File: src/rtl/alu_exec_stage.sv
// alu_exec_stage: execute/write-back stage placed after the register file.
// Single-cycle ALU ops commit one cycle after accept. MUL runs an 8-step
// shift-add sequence and stalls upstream until it completes.
// Handshake: an op transfers on a rising edge where InValid and InReady are
// both high. InReady is high only in IDLE and outside reset. An op offered
// while InReady is low is ignored, so upstream must keep holding it.
module alu_exec_stage #(
    parameter int DATA_W = 8,
    parameter int ADDR_W = 3,
    parameter int OP_W   = 4
) (
    input  logic              Clk,
    input  logic              Reset,
    input  logic              InValid,
    output logic              InReady,
    input  logic [OP_W-1:0]   Opcode,
    input  logic [ADDR_W-1:0] DstAddr,
    input  logic [DATA_W-1:0] DataA,
    input  logic [DATA_W-1:0] DataB,
    output logic              WR,
    output logic [ADDR_W-1:0] DA,
    output logic [DATA_W-1:0] WrData,
    output logic [3:0]        Flags,
    output logic              Busy
);

    localparam int MSB   = DATA_W - 1;
    localparam int CNT_W = (DATA_W > 1) ? $clog2(DATA_W) : 1;
    localparam logic [CNT_W-1:0] CNT_ONE  = 1;
    localparam logic [CNT_W-1:0] CNT_LAST = CNT_W'(DATA_W - 1);

    localparam logic [OP_W-1:0] OP_ADD = 4'd1;
    localparam logic [OP_W-1:0] OP_SUB = 4'd2;
    localparam logic [OP_W-1:0] OP_AND = 4'd3;
    localparam logic [OP_W-1:0] OP_OR  = 4'd4;
    localparam logic [OP_W-1:0] OP_XOR = 4'd5;
    localparam logic [OP_W-1:0] OP_NOT = 4'd6;
    localparam logic [OP_W-1:0] OP_SHL = 4'd7;
    localparam logic [OP_W-1:0] OP_SHR = 4'd8;
    localparam logic [OP_W-1:0] OP_INC = 4'd9;
    localparam logic [OP_W-1:0] OP_DEC = 4'd10;
    localparam logic [OP_W-1:0] OP_MOV = 4'd11;
    localparam logic [OP_W-1:0] OP_MUL = 4'd12;
    localparam logic [OP_W-1:0] OP_CMP = 4'd13;

    localparam logic [DATA_W:0] ONE_EXT = 1;

    typedef enum logic {S_IDLE = 1'b0, S_MUL = 1'b1} state_t;

    state_t              r_state;
    logic                r_wr;
    logic [ADDR_W-1:0]   r_da;
    logic [DATA_W-1:0]   r_wrdata;
    logic [3:0]          r_flags;
    logic                r_busy;
    logic [CNT_W-1:0]    r_cnt;
    logic [2*DATA_W-1:0] r_mul_a;
    logic [DATA_W-1:0]   r_mul_b;
    logic [2*DATA_W-1:0] r_prod;
    logic [ADDR_W-1:0]   r_mul_dst;

    logic                w_accept;
    logic [DATA_W:0]     w_sum;
    logic [DATA_W-1:0]   w_res;
    logic                w_c;
    logic                w_v;
    logic                w_writes;
    logic                w_upd;
    logic [2*DATA_W-1:0] w_prod_next;

    assign InReady  = (r_state == S_IDLE) & ~Reset;
    assign w_accept = InValid & InReady;

    assign WR     = r_wr;
    assign DA     = r_da;
    assign WrData = r_wrdata;
    assign Flags  = r_flags;
    assign Busy   = r_busy;

    // Single-cycle ALU: result, carry/borrow, overflow and write/flag-update intent.
    always_comb begin
        w_sum    = '0;
        w_res    = '0;
        w_c      = 1'b0;
        w_v      = 1'b0;
        w_writes = 1'b0;
        w_upd    = 1'b0;
        case (Opcode)
            OP_ADD: begin
                w_sum    = {1'b0, DataA} + {1'b0, DataB};
                w_res    = w_sum[DATA_W-1:0];
                w_c      = w_sum[DATA_W];
                w_v      = (DataA[MSB] == DataB[MSB]) && (w_res[MSB] != DataA[MSB]);
                w_writes = 1'b1;
                w_upd    = 1'b1;
            end
            OP_SUB, OP_CMP: begin
                // Bit DATA_W of the extended difference is the borrow (A < B).
                w_sum    = {1'b0, DataA} - {1'b0, DataB};
                w_res    = w_sum[DATA_W-1:0];
                w_c      = w_sum[DATA_W];
                w_v      = (DataA[MSB] != DataB[MSB]) && (w_res[MSB] != DataA[MSB]);
                w_writes = (Opcode == OP_SUB);
                w_upd    = 1'b1;
            end
            OP_AND: begin
                w_res    = DataA & DataB;
                w_writes = 1'b1;
                w_upd    = 1'b1;
            end
            OP_OR: begin
                w_res    = DataA | DataB;
                w_writes = 1'b1;
                w_upd    = 1'b1;
            end
            OP_XOR: begin
                w_res    = DataA ^ DataB;
                w_writes = 1'b1;
                w_upd    = 1'b1;
            end
            OP_NOT: begin
                w_res    = ~DataA;
                w_writes = 1'b1;
                w_upd    = 1'b1;
            end
            OP_SHL: begin
                w_res    = {DataA[DATA_W-2:0], 1'b0};
                w_c      = DataA[MSB];
                w_writes = 1'b1;
                w_upd    = 1'b1;
            end
            OP_SHR: begin
                w_res    = {1'b0, DataA[DATA_W-1:1]};
                w_c      = DataA[0];
                w_writes = 1'b1;
                w_upd    = 1'b1;
            end
            OP_INC: begin
                w_sum    = {1'b0, DataA} + ONE_EXT;
                w_res    = w_sum[DATA_W-1:0];
                w_c      = w_sum[DATA_W];
                w_v      = ~DataA[MSB] & w_res[MSB];
                w_writes = 1'b1;
                w_upd    = 1'b1;
            end
            OP_DEC: begin
                w_sum    = {1'b0, DataA} - ONE_EXT;
                w_res    = w_sum[DATA_W-1:0];
                w_c      = w_sum[DATA_W];
                w_v      = DataA[MSB] & ~w_res[MSB];
                w_writes = 1'b1;
                w_upd    = 1'b1;
            end
            OP_MOV: begin
                w_res    = DataB;
                w_writes = 1'b1;
                w_upd    = 1'b1;
            end
            default: begin
                // NOP, reserved codes; MUL is handled by the sequencer.
                w_res = '0;
            end
        endcase
    end

    // One shift-add step: add the shifted multiplicand when the multiplier LSB is set.
    always_comb begin
        w_prod_next = r_prod + (r_mul_b[0] ? r_mul_a : '0);
    end

    // Stage FSM and registered write-port / flag outputs.
    always_ff @(posedge Clk) begin
        if (Reset) begin
            r_state   <= S_IDLE;
            r_wr      <= 1'b0;
            r_da      <= '0;
            r_wrdata  <= '0;
            r_flags   <= '0;
            r_busy    <= 1'b0;
            r_cnt     <= '0;
            r_mul_a   <= '0;
            r_mul_b   <= '0;
            r_prod    <= '0;
            r_mul_dst <= '0;
        end else begin
            r_wr <= 1'b0;
            case (r_state)
                S_IDLE: begin
                    if (w_accept) begin
                        if (Opcode == OP_MUL) begin
                            r_state   <= S_MUL;
                            r_busy    <= 1'b1;
                            r_cnt     <= '0;
                            r_mul_a   <= {{DATA_W{1'b0}}, DataA};
                            r_mul_b   <= DataB;
                            r_prod    <= '0;
                            r_mul_dst <= DstAddr;
                        end else begin
                            if (w_writes) begin
                                r_wr     <= (DstAddr != '0);
                                r_da     <= DstAddr;
                                r_wrdata <= w_res;
                            end
                            if (w_upd) begin
                                r_flags <= {(w_res == '0), w_res[MSB], w_c, w_v};
                            end
                        end
                    end
                end
                S_MUL: begin
                    r_prod  <= w_prod_next;
                    r_mul_a <= r_mul_a << 1;
                    r_mul_b <= r_mul_b >> 1;
                    r_cnt   <= r_cnt + CNT_ONE;
                    if (r_cnt == CNT_LAST) begin
                        r_state  <= S_IDLE;
                        r_busy   <= 1'b0;
                        r_cnt    <= '0;
                        r_wr     <= (r_mul_dst != '0);
                        r_da     <= r_mul_dst;
                        r_wrdata <= w_prod_next[DATA_W-1:0];
                        r_flags  <= {(w_prod_next[DATA_W-1:0] == '0),
                                     w_prod_next[MSB],
                                     (w_prod_next[2*DATA_W-1:DATA_W] != '0),
                                     1'b0};
                    end
                end
                default: r_state <= S_IDLE;
            endcase
        end
    end

endmodule

File: config.mk
export PLATFORM = ihp-sg13g2
export DESIGN_NAME = alu_exec_stage
export DESIGN_NICKNAME = d
export VERILOG_FILES = /design/src/rtl/alu_exec_stage.sv
export SDC_FILE = /design/constraint.sdc
export NUM_CORES = 1
export LEC_CHECK = 0
export BUFFER_PORTS_ARGS = -buffer_cell sg13g2_buf_2
export CORE_ASPECT_RATIO = 0.75
export CORE_UTILIZATION = 45
export DETAILED_ROUTE_END_ITERATION = 10
export GPL_TIMING_DRIVEN = 0
export SYNTH_ARGS = -nofsm -noshare
export SYNTH_HDL_FRONTEND = slang
export SYNTH_SLANG_ARGS = --single-unit
File: constraint.sdc
create_clock -name Clk -period 2.8 [get_ports Clk]
set_input_delay 0.84 -clock Clk [delete_from_list [all_inputs] [get_ports Clk]]
set_output_delay 0.84 -clock Clk [all_outputs]
set_load 0.02 [all_outputs]
==> results of run 1 <==
logic make-up after synthesis:
family | after synthesis | synth area share
flip-flops | 64 | 0.285
AO/OA/AOI/OAI | 252 | 0.235
XOR/XNOR | 33 | 0.0436
AND/OR/NAND/NOR | 409 | 0.323
buffers and inverters | 129 | 0.0843
other | 1 | 0.000660
multiplexers | 16 | 0.0282
where the power goes:
part	internal, mW	switching (mW)
Combinational	0.113	0.217
Clock	0.853	0.345
Sequential	1.26	0.00520
Total	2.22	0.567
cell type report:
| cell class | instances | share of cell area |
|---|---|---|
| Buffer | 102 | 0.0596 |
| Tie cell | 64 | 0.0355 |
| Multi-Input combinational cell | 710 | 0.532 |
| Timing Repair Buffer | 106 | 0.0653 |
| Clock buffer | 17 | 0.0572 |
| Inverter | 27 | 0.0114 |
| Sequential cell | 64 | 0.239 |
layer usage:
layer | track usage | up-vias
Metal2 | 0.233 | 3366
Metal3 | 0.231 | 237
Metal5 | 0.00106 | -
Metal4 | 0.000482 | 18
Metal1 | - | 3529
worst min-delay path, delay by kind of cell, from the launching register on:
| family | cells | cell delay (ns) |
|---|---|---|
| AO/OA/AOI/OAI | 1 | 0.05 |
| flip-flops | 1 | 0.17 |
| AND/OR/NAND/NOR | 1 | 0.03 |
cell usage in the layout (no fill, tap or decap), types with 5 or more instances in the layout:
cell and instances:
buf_1 156, nand2_1 110, o21ai_1 87, nor2_1 75
a21oi_1 75, dfrbpq_1 64, tiehi 64, buf_2 48
a22oi_1 45, nand3_1 43, nor2b_1 32, a221oi_1 30
nor3_1 28, inv_1 26, nand2b_1 26, xnor2_1 22
and2_1 17, nand4_1 16, buf_16 16, or2_1 15
mux2_1 15, a21o_1 14, nor4_1 12, nand3b_1 12
xor2_1 11, and3_1 9, or3_1 5
path summary, 6_finish.rpt:
check,start,end,slack [ns],cells past startpoint
max,Opcode[1],Flags[3]$_SDFFE_PP0P_,0.0005,15
min,WrData[2]$_SDFFE_PP0P_,WrData[2]$_SDFFE_PP0P_,0.30,2
max reg2reg,r_mul_a[0]$_SDFFE_PP0P_,Flags[1]$_SDFFE_PP0P_,0.33,14
min reg2reg,WrData[2]$_SDFFE_PP0P_,WrData[2]$_SDFFE_PP0P_,0.30,2
flip-flops by register name, indices dropped and copies added (netlist names):
name       cells
r_prod        16
WR             1
r_cnt          3
WrData         8
r_mul_a       16
r_mul_dst      3
r_state        1
r_mul_b        8
Busy           1
DA             3
Flags          4
repair_timing:
action | CTS | global route
setup endpoints to repair | 3 | 5
gates resized for setup | 3 | 13
pin swaps | 2 | 6
setup buffers | 1 | 2
==> results.py, run 1 <==
metrics = {
    "logic_synthesis": {
        "synth_cells": 904,
        "synth-seq-cells": 64,
        "synth_top_area_frac": 0.285,
        "synth.area.top_cells": "dfrbpq_1 (29%), nand2_1 (7.3%), o21ai_1 (7.2%)",
        "synth_warnings": 1,
        "yosysMostFrequentCell": "nand2_1",
        "syn_avg_cell_area_um2": 12.2,
        "netlist_area_um2": 11000,
        "synth_cell_types": 33,
        "synth-seq-area-share": 0.285,
        "yosys.area.top_type": "dfrbpq_1",
        "ys.flop_type": "dfrbpq_1",
        "synth_common_cells": "nand2_1 (111), buf_1 (92), o21ai_1 (87), a21oi_1 (75), nor2_1 (75)",
    },
    "critical_path": {
        "arrival_ns": 2.95,
        "required_ns": 2.95,
        "path_buf_inv": 5,
        "critPathKind": "input pin to flip-flop",
        "cp_slowest_stage_delay_ns": 0.29,
        "worst_setup_path_end_kind": "flip-flop",
        "cp_max_fo": 8,
        "startpoint_type": "input pin",
        "crit_path_frequent_cell": "buf_2",
        "cp_top_family": "compound AO/OA/AOI/OAI gates",
        "critPathSlowestCell": "a221oi_1",
        "path_cells": "buf_2 -> buf_1 -> buf_2 -> nor2b_1 -> buf_1 -> buf_2 -> mux2_1 -> a22oi_1 -> o21ai_1 -> a21o_1 -> a221oi_1 -> nand4_1 -> nor4_2 -> a221oi_1 -> nor3_1",
    },
    "final_layout": {
        "fin_area_um2": 13100,
        "antenna_cells": 0,
        "area_growth_syn_to_layout_pct": 19.1,
        "final_util": 0.550,
        "nFillCells": 1446,
        "stdcell_count": 1090,
        "multi_input_area_um2": 6960,
        "final_nets": 1118,
        "regArea_um2": 3140,
        "drive_gt1_frac": 0.0688,
    },
    "job": {
        "drv_cap": 0,
    },
    "timing": {
        "finalSetupTns_ns": 0,
        "rsz0062_at_grt": "false",
        "final_max_slew_viol_count": 0,
        "min_period_ns": 2.80,
        "drv_fanout": 1,
        "max_freq_mhz": 357,
        "holdWs_ns": 0.301,
        "setup_slack_ns": 0.000471,
        "hold_violations": 0,
        "period_share": 1.00,
        "worst_pin_slew_ns": 0.364,
        "slew_headroom": 0.855,
        "skew_ns": 0.00768,
        "setup_viol": 0,
    },
    "cts": {
        "h-tree-depth": 4,
        "cts_num_sinks": 64,
        "cts_hold_buf": 0,
        "clkTransAtPathRegs_ns": 0.03,
        "cts-root-buf": "buf_8",
        "numCtsBuffers": 17,
        "cts_buffer_depth": 2,
        "clk_latency_ns": 0.29,
        "cts_tree": "built",
    },
    "routing": {
        "drt_iter0_markers": 625,
        "wl_metal2_um": 13400,
        "num_vias": 7150,
        "first_pass_iters": 5,
        "wl_metal3_um": 17200,
        "finalWirelength_um": 31800,
        "metal4_wirelength_um": 990,
        "drc": 0,
        "ant_nets": 0,
        "top_layer_used": "Metal5",
        "routedWlPerCell_um": 29.1,
        "vias_per_cell": 6.56,
    },
    "global_routing": {
        "grt_max_degree": 17,
        "grt_overflow": 0,
        "grt_pass1_vias": 7118,
        "grt_use_total": 0.117,
        "grt_pass1_wl_um": 48600,
        "antenna_found_initial": 0,
    },
    "floorplan": {
        "die_area_um2": 36700,
        "dieWidth_um": 216,
        "taps": 0,
        "rows": 35,
        "chipHeight_um": 170,
        "start_util": 0.462,
        "fp.coreArea_um2": 23800,
        "pin_count": 44,
    },
    "placed_design": {
        "gp_congestion": 0.501,
        "placed_area_um2": 12300,
        "port_buffers": 32,
        "hpwlAfterDp_um": 25600,
        "dp.cells": 1070,
        "dp_slack_ns": -0.402,
    },
    "pwr": {
        "leakagePower_nw": 717,
        "power.density_nw_per_um2": 213,
        "totalPowerFinal_mw": 2.79,
        "ir_drop_mv": 7.61,
    },
    "min_path": {
        "hold_class": "flip-flop to flip-flop",
    },
    "run_status": {
        "failed_checks": "fanout limit",
        "status": "complete, but fails checks",
    },
}
Note: power is estimated with default switching activity, not from simulation.
==> run 2, diff against run 1 <==
--- a/config.mk
+++ b/config.mk
@@ -10,6 +10,7 @@
 export CORE_UTILIZATION = 45
 export DETAILED_ROUTE_END_ITERATION = 10
 export GPL_TIMING_DRIVEN = 0
+export PLACE_DENSITY_LB_ADDON = 0.05
 export SYNTH_ARGS = -nofsm -noshare
 export SYNTH_HDL_FRONTEND = slang
 export SYNTH_SLANG_ARGS = --single-unit
==> constraint.sdc (replaced) <==
create_clock -name Clk -period 3.55 [get_ports Clk]
set_input_delay 1.065 -clock Clk [delete_from_list [all_inputs] [get_ports Clk]]
set_output_delay 1.065 -clock Clk [all_outputs]
set_load 0.02 [all_outputs]
==> results.py, run 2 (synthesis gave the netlist of run 1 again) <==
metrics = {
    "routing": {
        "routedWlPerCell_um": 29.5,
        "num_vias": 7040,
        "drt_iter0_markers": 470,
        "vias_per_cell": 6.48,
        "ant_nets": 0,
        "first_pass_iters": 5,
        "drc": 0,
        "finalWirelength_um": 32000,
    },
    "timing": {
        "period_share": 0.908,
        "hold_violations": 0,
        "skew_ns": 0.00486,
        "max_freq_mhz": 310,
        "final_max_slew_viol_count": 0,
        "rsz0062_at_grt": "false",
        "min_period_ns": 3.22,
        "slew_headroom": 0.832,
        "holdWs_ns": 0.292,
        "worst_pin_slew_ns": 0.421,
        "setup_viol": 0,
        "finalSetupTns_ns": 0,
        "setup_slack_ns": 0.325,
        "drv_fanout": 1,
    },
    "cts": {
        "numCtsBuffers": 17,
        "cts_hold_buf": 0,
        "cts_resized": 0,
        "postCtsSetupBuffers": 0,
        "cts_tree": "built",
        "clkTransAtPathRegs_ns": 0.03,
        "cts_num_sinks": 64,
        "cts_buffer_depth": 2,
        "cts-root-buf": "buf_8",
        "clk_latency_ns": 0.29,
        "h-tree-depth": 4,
    },
    "global_routing": {
        "grt_overflow": 0,
        "grt-busiest-layer": "Metal3",
        "grtUsagemetal2": 0.223,
        "use_metal4": 0.00301,
        "antenna_found_initial": 0,
        "grt_pass1_vias": 7226,
        "grt_pass1_wl_um": 48700,
        "grt_use_total": 0.118,
        "grt_max_degree": 17,
        "use_metal3": 0.239,
    },
    "floorplan": {
        "start_util": 0.462,
        "chipHeight_um": 170,
        "rows": 35,
        "fp.coreArea_um2": 23800,
        "taps": 0,
        "dieWidth_um": 216,
        "pin_count": 44,
        "die_area_um2": 36700,
    },
    "final_layout": {
        "area_growth_syn_to_layout_pct": 18.3,
        "final_nets": 1115,
        "final_common_cell": "buf_1",
        "reg_top3": "r_mul_a (16), r_prod (16)",
        "drive_gt1_frac": 0.0561,
        "final_util": 0.546,
        "antenna_cells": 0,
        "stdcell_count": 1087,
        "layout_common_cells": "buf_1 (163), nand2_1 (111), o21ai_1 (87), nor2_1 (75), a21oi_1 (75)",
        "fin_area_um2": 13000,
    },
    "run_status": {
        "status": "complete, but fails checks",
        "failed_checks": "fanout limit",
    },
    "critical_path": {
        "path_buf_inv": 7,
        "required_ns": 3.71,
        "arrival_ns": 3.39,
        "cp_slowest_stage_delay_ns": 0.38,
        "critPathSlowestCell": "nor4_1",
        "path_cells": "buf_2 -> buf_1 -> buf_1 -> nor2b_1 -> buf_1 -> buf_1 -> nand2_1 -> o21ai_1 -> buf_1 -> buf_1 -> a22oi_1 -> o21ai_1 -> a21oi_1 -> nand2b_1 -> nor4_1 -> a221oi_1 -> nor3_1",
        "r2r_slack_ns": 1.16,
        "cp_max_fo": 8,
        "crit_path_frequent_cell": "buf_1",
        "critPathKind": "input pin to flip-flop",
        "worst_setup_path_end_kind": "flip-flop",
        "cp_top_family": "buffers and inverters",
        "startpoint_type": "input pin",
    },
    "placed_design": {
        "dp.cells": 1070,
        "hpwlAfterDp_um": 25800,
        "gp_congestion": 0.505,
        "port_buffers": 32,
        "dp_slack_ns": 0.110,
        "placed_area_um2": 12300,
    },
    "pwr": {
        "totalPowerFinal_mw": 2.20,
        "leakagePower_nw": 723,
        "power.density_nw_per_um2": 169,
        "ir_drop_mv": 2.28,
    },
    "min_path": {
        "hold_class": "flip-flop to flip-flop",
    },
    "job": {
        "drv_cap": 0,
    },
}
## run 2: cell types whose count changed in the layout (fill, tap and decap cells not counted)
cell / delta
buf_1: +7
nor4_2: -3
nor4_1: +3
nand2_2: -1
buf_4: -2
buf_2: -8
nand2_1: +1
## run 2: worst reg2reg max path, delay by kind of cell (launching register included)
family	cells	stage delay (ns)
AO/OA/AOI/OAI	6	0.97
AND/OR/NAND/NOR	2	0.29
multiplexers	2	0.34
flip-flops	1	0.18
buffers and inverters	4	0.45
## run 2: where the power goes
group | internal (mW) | switching, mW
clock | 0.673 | 0.272
sequential | 0.992 | 0.00432
combinational | 0.0856 | 0.171
## run 2: path summary, 6_finish.rpt
path | endpoint | cells past startpoint | from
worst max-delay path | Flags[3]$_SDFFE_PP0P_ | 17 | Opcode[0]
worst min-delay path | Flags[2]$_SDFFE_PP0P_ | 2 | Flags[2]$_SDFFE_PP0P_
worst max register to register | Flags[1]$_SDFFE_PP0P_ | 14 | r_mul_a[0]$_SDFFE_PP0P_
worst min register to register | Flags[2]$_SDFFE_PP0P_ | 2 | Flags[2]$_SDFFE_PP0P_
## run 2: final cells by class
cell class                      instances  area [um^2]
Fill cell                            1447        10800
Multi-Input combinational cell        710         6930
Sequential cell                        64         3140
Timing Repair Buffer                  103          806
Buffer                                102          778
Clock buffer                           17          749
Tie cell                               64          464
Inverter                               27          149
## run 2: metal layers
layer   vias to the layer above  wire length (um)
Metal1                     3528                 -
Metal2                     3278             13100
Metal3                      222             17700
Metal4                       12              1010
Metal5                        -               228
==> run 3, diff against run 2 <==
--- a/config.mk
+++ b/config.mk
@@ -7,9 +7,10 @@
 export LEC_CHECK = 0
 export BUFFER_PORTS_ARGS = -buffer_cell sg13g2_buf_2
 export CORE_ASPECT_RATIO = 0.75
-export CORE_UTILIZATION = 45
+export CORE_UTILIZATION = 30
 export DETAILED_ROUTE_END_ITERATION = 10
 export GPL_TIMING_DRIVEN = 0
+export MAX_ROUTING_LAYER = Metal4
 export PLACE_DENSITY_LB_ADDON = 0.05
 export SYNTH_ARGS = -nofsm -noshare
 export SYNTH_HDL_FRONTEND = slang
==> results.py, run 3 (synthesis gave the netlist of run 1 again) <==
metrics = {
    "final_layout": {
        "layout_common_cells": "buf_1 (163), nand2_1 (111), o21ai_1 (87), nor2_1 (75), a21oi_1 (75)",
        "nFillCells": 2429,
        "final_common_cell": "buf_1",
        "drive_gt1_frac": 0.0561,
        "fin_area_um2": 13000,
        "reg_top3": "r_mul_a (16), r_prod (16)",
        "final_nets": 1115,
        "area_growth_syn_to_layout_pct": 18.3,
        "antenna_cells": 0,
    },
    "min_path": {
        "hold_depth": 2,
        "holdCritStartpoint": "WrData[7]$_SDFFE_PP0P_",
        "holdPathEnd": "WrData[7]$_SDFFE_PP0P_",
        "hold_class": "flip-flop to flip-flop",
    },
    "placed_design": {
        "hpwlAfterDp_um": 29000,
        "port_buffers": 32,
        "placed_area_um2": 12300,
        "gp_congestion": 0.604,
    },
    "critical_path": {
        "cp_top_family": "buffers and inverters",
        "path_buf_inv": 7,
        "critPathSlowestCell": "nor4_1",
        "crit_path_frequent_cell": "buf_1",
        "worst_setup_path_end_kind": "flip-flop",
        "arrival_ns": 3.41,
        "critPathKind": "input pin to flip-flop",
        "cp_max_fo": 8,
        "r2r_slack_ns": 1.10,
        "required_ns": 3.70,
        "rr_startpoint": "r_state$_SDFF_PP0_",
        "path_cells": "buf_2 -> buf_1 -> buf_1 -> nor2b_1 -> buf_1 -> buf_1 -> nand2_1 -> o21ai_1 -> buf_1 -> buf_1 -> a22oi_1 -> o21ai_1 -> a21oi_1 -> nand2b_1 -> nor4_1 -> a221oi_1 -> nor3_1",
        "startpoint_type": "input pin",
        "rr_worst_depth": 12,
        "regToRegEndpoint": "r_cnt[1]$_SDFFE_PP0P_",
        "cp_slowest_stage_delay_ns": 0.39,
    },
    "global_routing": {
        "grt_max_degree": 17,
        "grt_use_total": 0.128,
        "antenna_found_initial": 0,
        "grt_overflow": 0,
        "grt_pass1_vias": 7308,
        "grt_pass1_wl_um": 52500,
    },
    "timing": {
        "min_period_ns": 3.26,
        "hold_violations": 0,
        "setup_viol": 0,
        "finalSetupTns_ns": 0,
        "skew_ns": 0.00543,
        "slew_headroom": 0.828,
        "rsz0062_at_grt": "false",
        "drv_fanout": 1,
        "final_max_slew_viol_count": 0,
        "worst_pin_slew_ns": 0.431,
        "period_share": 0.917,
        "max_freq_mhz": 307,
    },
    "floorplan": {
        "taps": 0,
        "die_area_um2": 51400,
        "rows": 43,
        "start_util": 0.306,
        "pin_count": 44,
        "fp.coreArea_um2": 35900,
        "dieWidth_um": 256,
        "chipHeight_um": 201,
    },
    "cts": {
        "cts_num_sinks": 64,
        "numCtsBuffers": 17,
        "h-tree-depth": 4,
        "cts-root-buf": "buf_8",
        "cts_hold_buf": 0,
        "postCtsSetupBuffers": 0,
        "cts_resized": 0,
        "cts_buffer_depth": 2,
        "clkTransAtPathRegs_ns": 0.03,
        "cts_tree": "built",
        "clk_latency_ns": 0.29,
    },
    "routing": {
        "drt_iter0_markers": 306,
        "first_pass_iters": 4,
        "ant_nets": 0,
        "vias_per_cell": 6.29,
        "num_vias": 6837,
        "routedWlPerCell_um": 32.8,
        "finalWirelength_um": 35700,
        "drc": 0,
    },
    "pwr": {
        "leakagePower_nw": 1470,
        "ir_drop_mv": 3.32,
        "power.density_nw_per_um2": 171,
    },
    "run_status": {
        "status": "complete, but fails checks",
        "failed_checks": "fanout limit",
    },
    "job": {
        "drv_cap": 0,
    },
}
## run 3: cell counts in the layout (fill, tap and decap cells not counted)
No cell type changed its count.
## run 3: per-layer routing
| layer | track usage | wire (um) | up-vias |
|---|---|---|---|
| Metal5 | - | 0 | - |
| Metal4 | 0 | 286 | 0 |
| Metal3 | 0.194 | 20600 | 69 |
| Metal2 | 0.172 | 14800 | 3245 |
| Metal1 | - | - | 3523 |
## run 3: worst register-to-register path, stage by stage, from the launching register on
cell	delay, ns
dfrbpq_1	0.16
buf_1	0.09
buf_1	0.22
nor2_1	0.31
nand2_1	0.16
nor4_1	0.35
nor2_1	0.08
buf_1	0.12
buf_1	0.17
buf_1	0.18
buf_1	0.23
o21ai_1	0.14
a21oi_1	0.08
## run 3: where the power goes
group	internal [mW]	switching (mW)	total [mW]
registers	0.991	0.00426	0.996
logic	0.0857	0.175	0.261
clock network	0.673	0.296	0.970
total	1.75	0.475	2.23
## run 3: metrics by stage
| step | utilization | std cells | hold WS, ns | power [mW] | setup slack (ns) |
|---|---|---|---|---|---|
| final | 0.362 | 1087 | 0.296 | 2.23 | 0.294 |
| after global routing | 0.362 | 1087 | 0.315 | 2.30 | 0.166 |
| after CTS | 0.362 | 1087 | 0.300 | 2.24 | 0.433 |
| after global placement | 0.327 | 999 | 0.294 | 1.25 | 0.286 |
| after floorplan | - | 967 | 0.279 | 1.16 | 1.01 |
| after detailed placement | 0.342 | 1070 | 0.291 | 1.26 | 0.128 |
## run 3: layout make-up
class	count	area, um^2	area share
buffer	102	778	0.0598
tie	64	464	0.0357
inverter	27	149	0.0114
multi-input combinational	710	6930	0.532
sequential	64	3140	0.241
timing repair buffer	103	806	0.0619
clock buffer	17	749	0.0576
## run 3: worst max-delay path by stage
stage,from,to,cells past startpoint
finish,Opcode[0],Flags[3]$_SDFFE_PP0P_,17
global route,Opcode[0],WrData[7]$_SDFFE_PP0P_,17
CTS,Opcode[0],Flags[3]$_SDFFE_PP0P_,17
detailed placement,Opcode[0],WrData[7]$_SDFFE_PP0P_,17
global placement,Opcode[1],Flags[3]$_SDFFE_PP0P_,13
floorplan,DataA[1],Flags[3]$_SDFFE_PP0P_,11
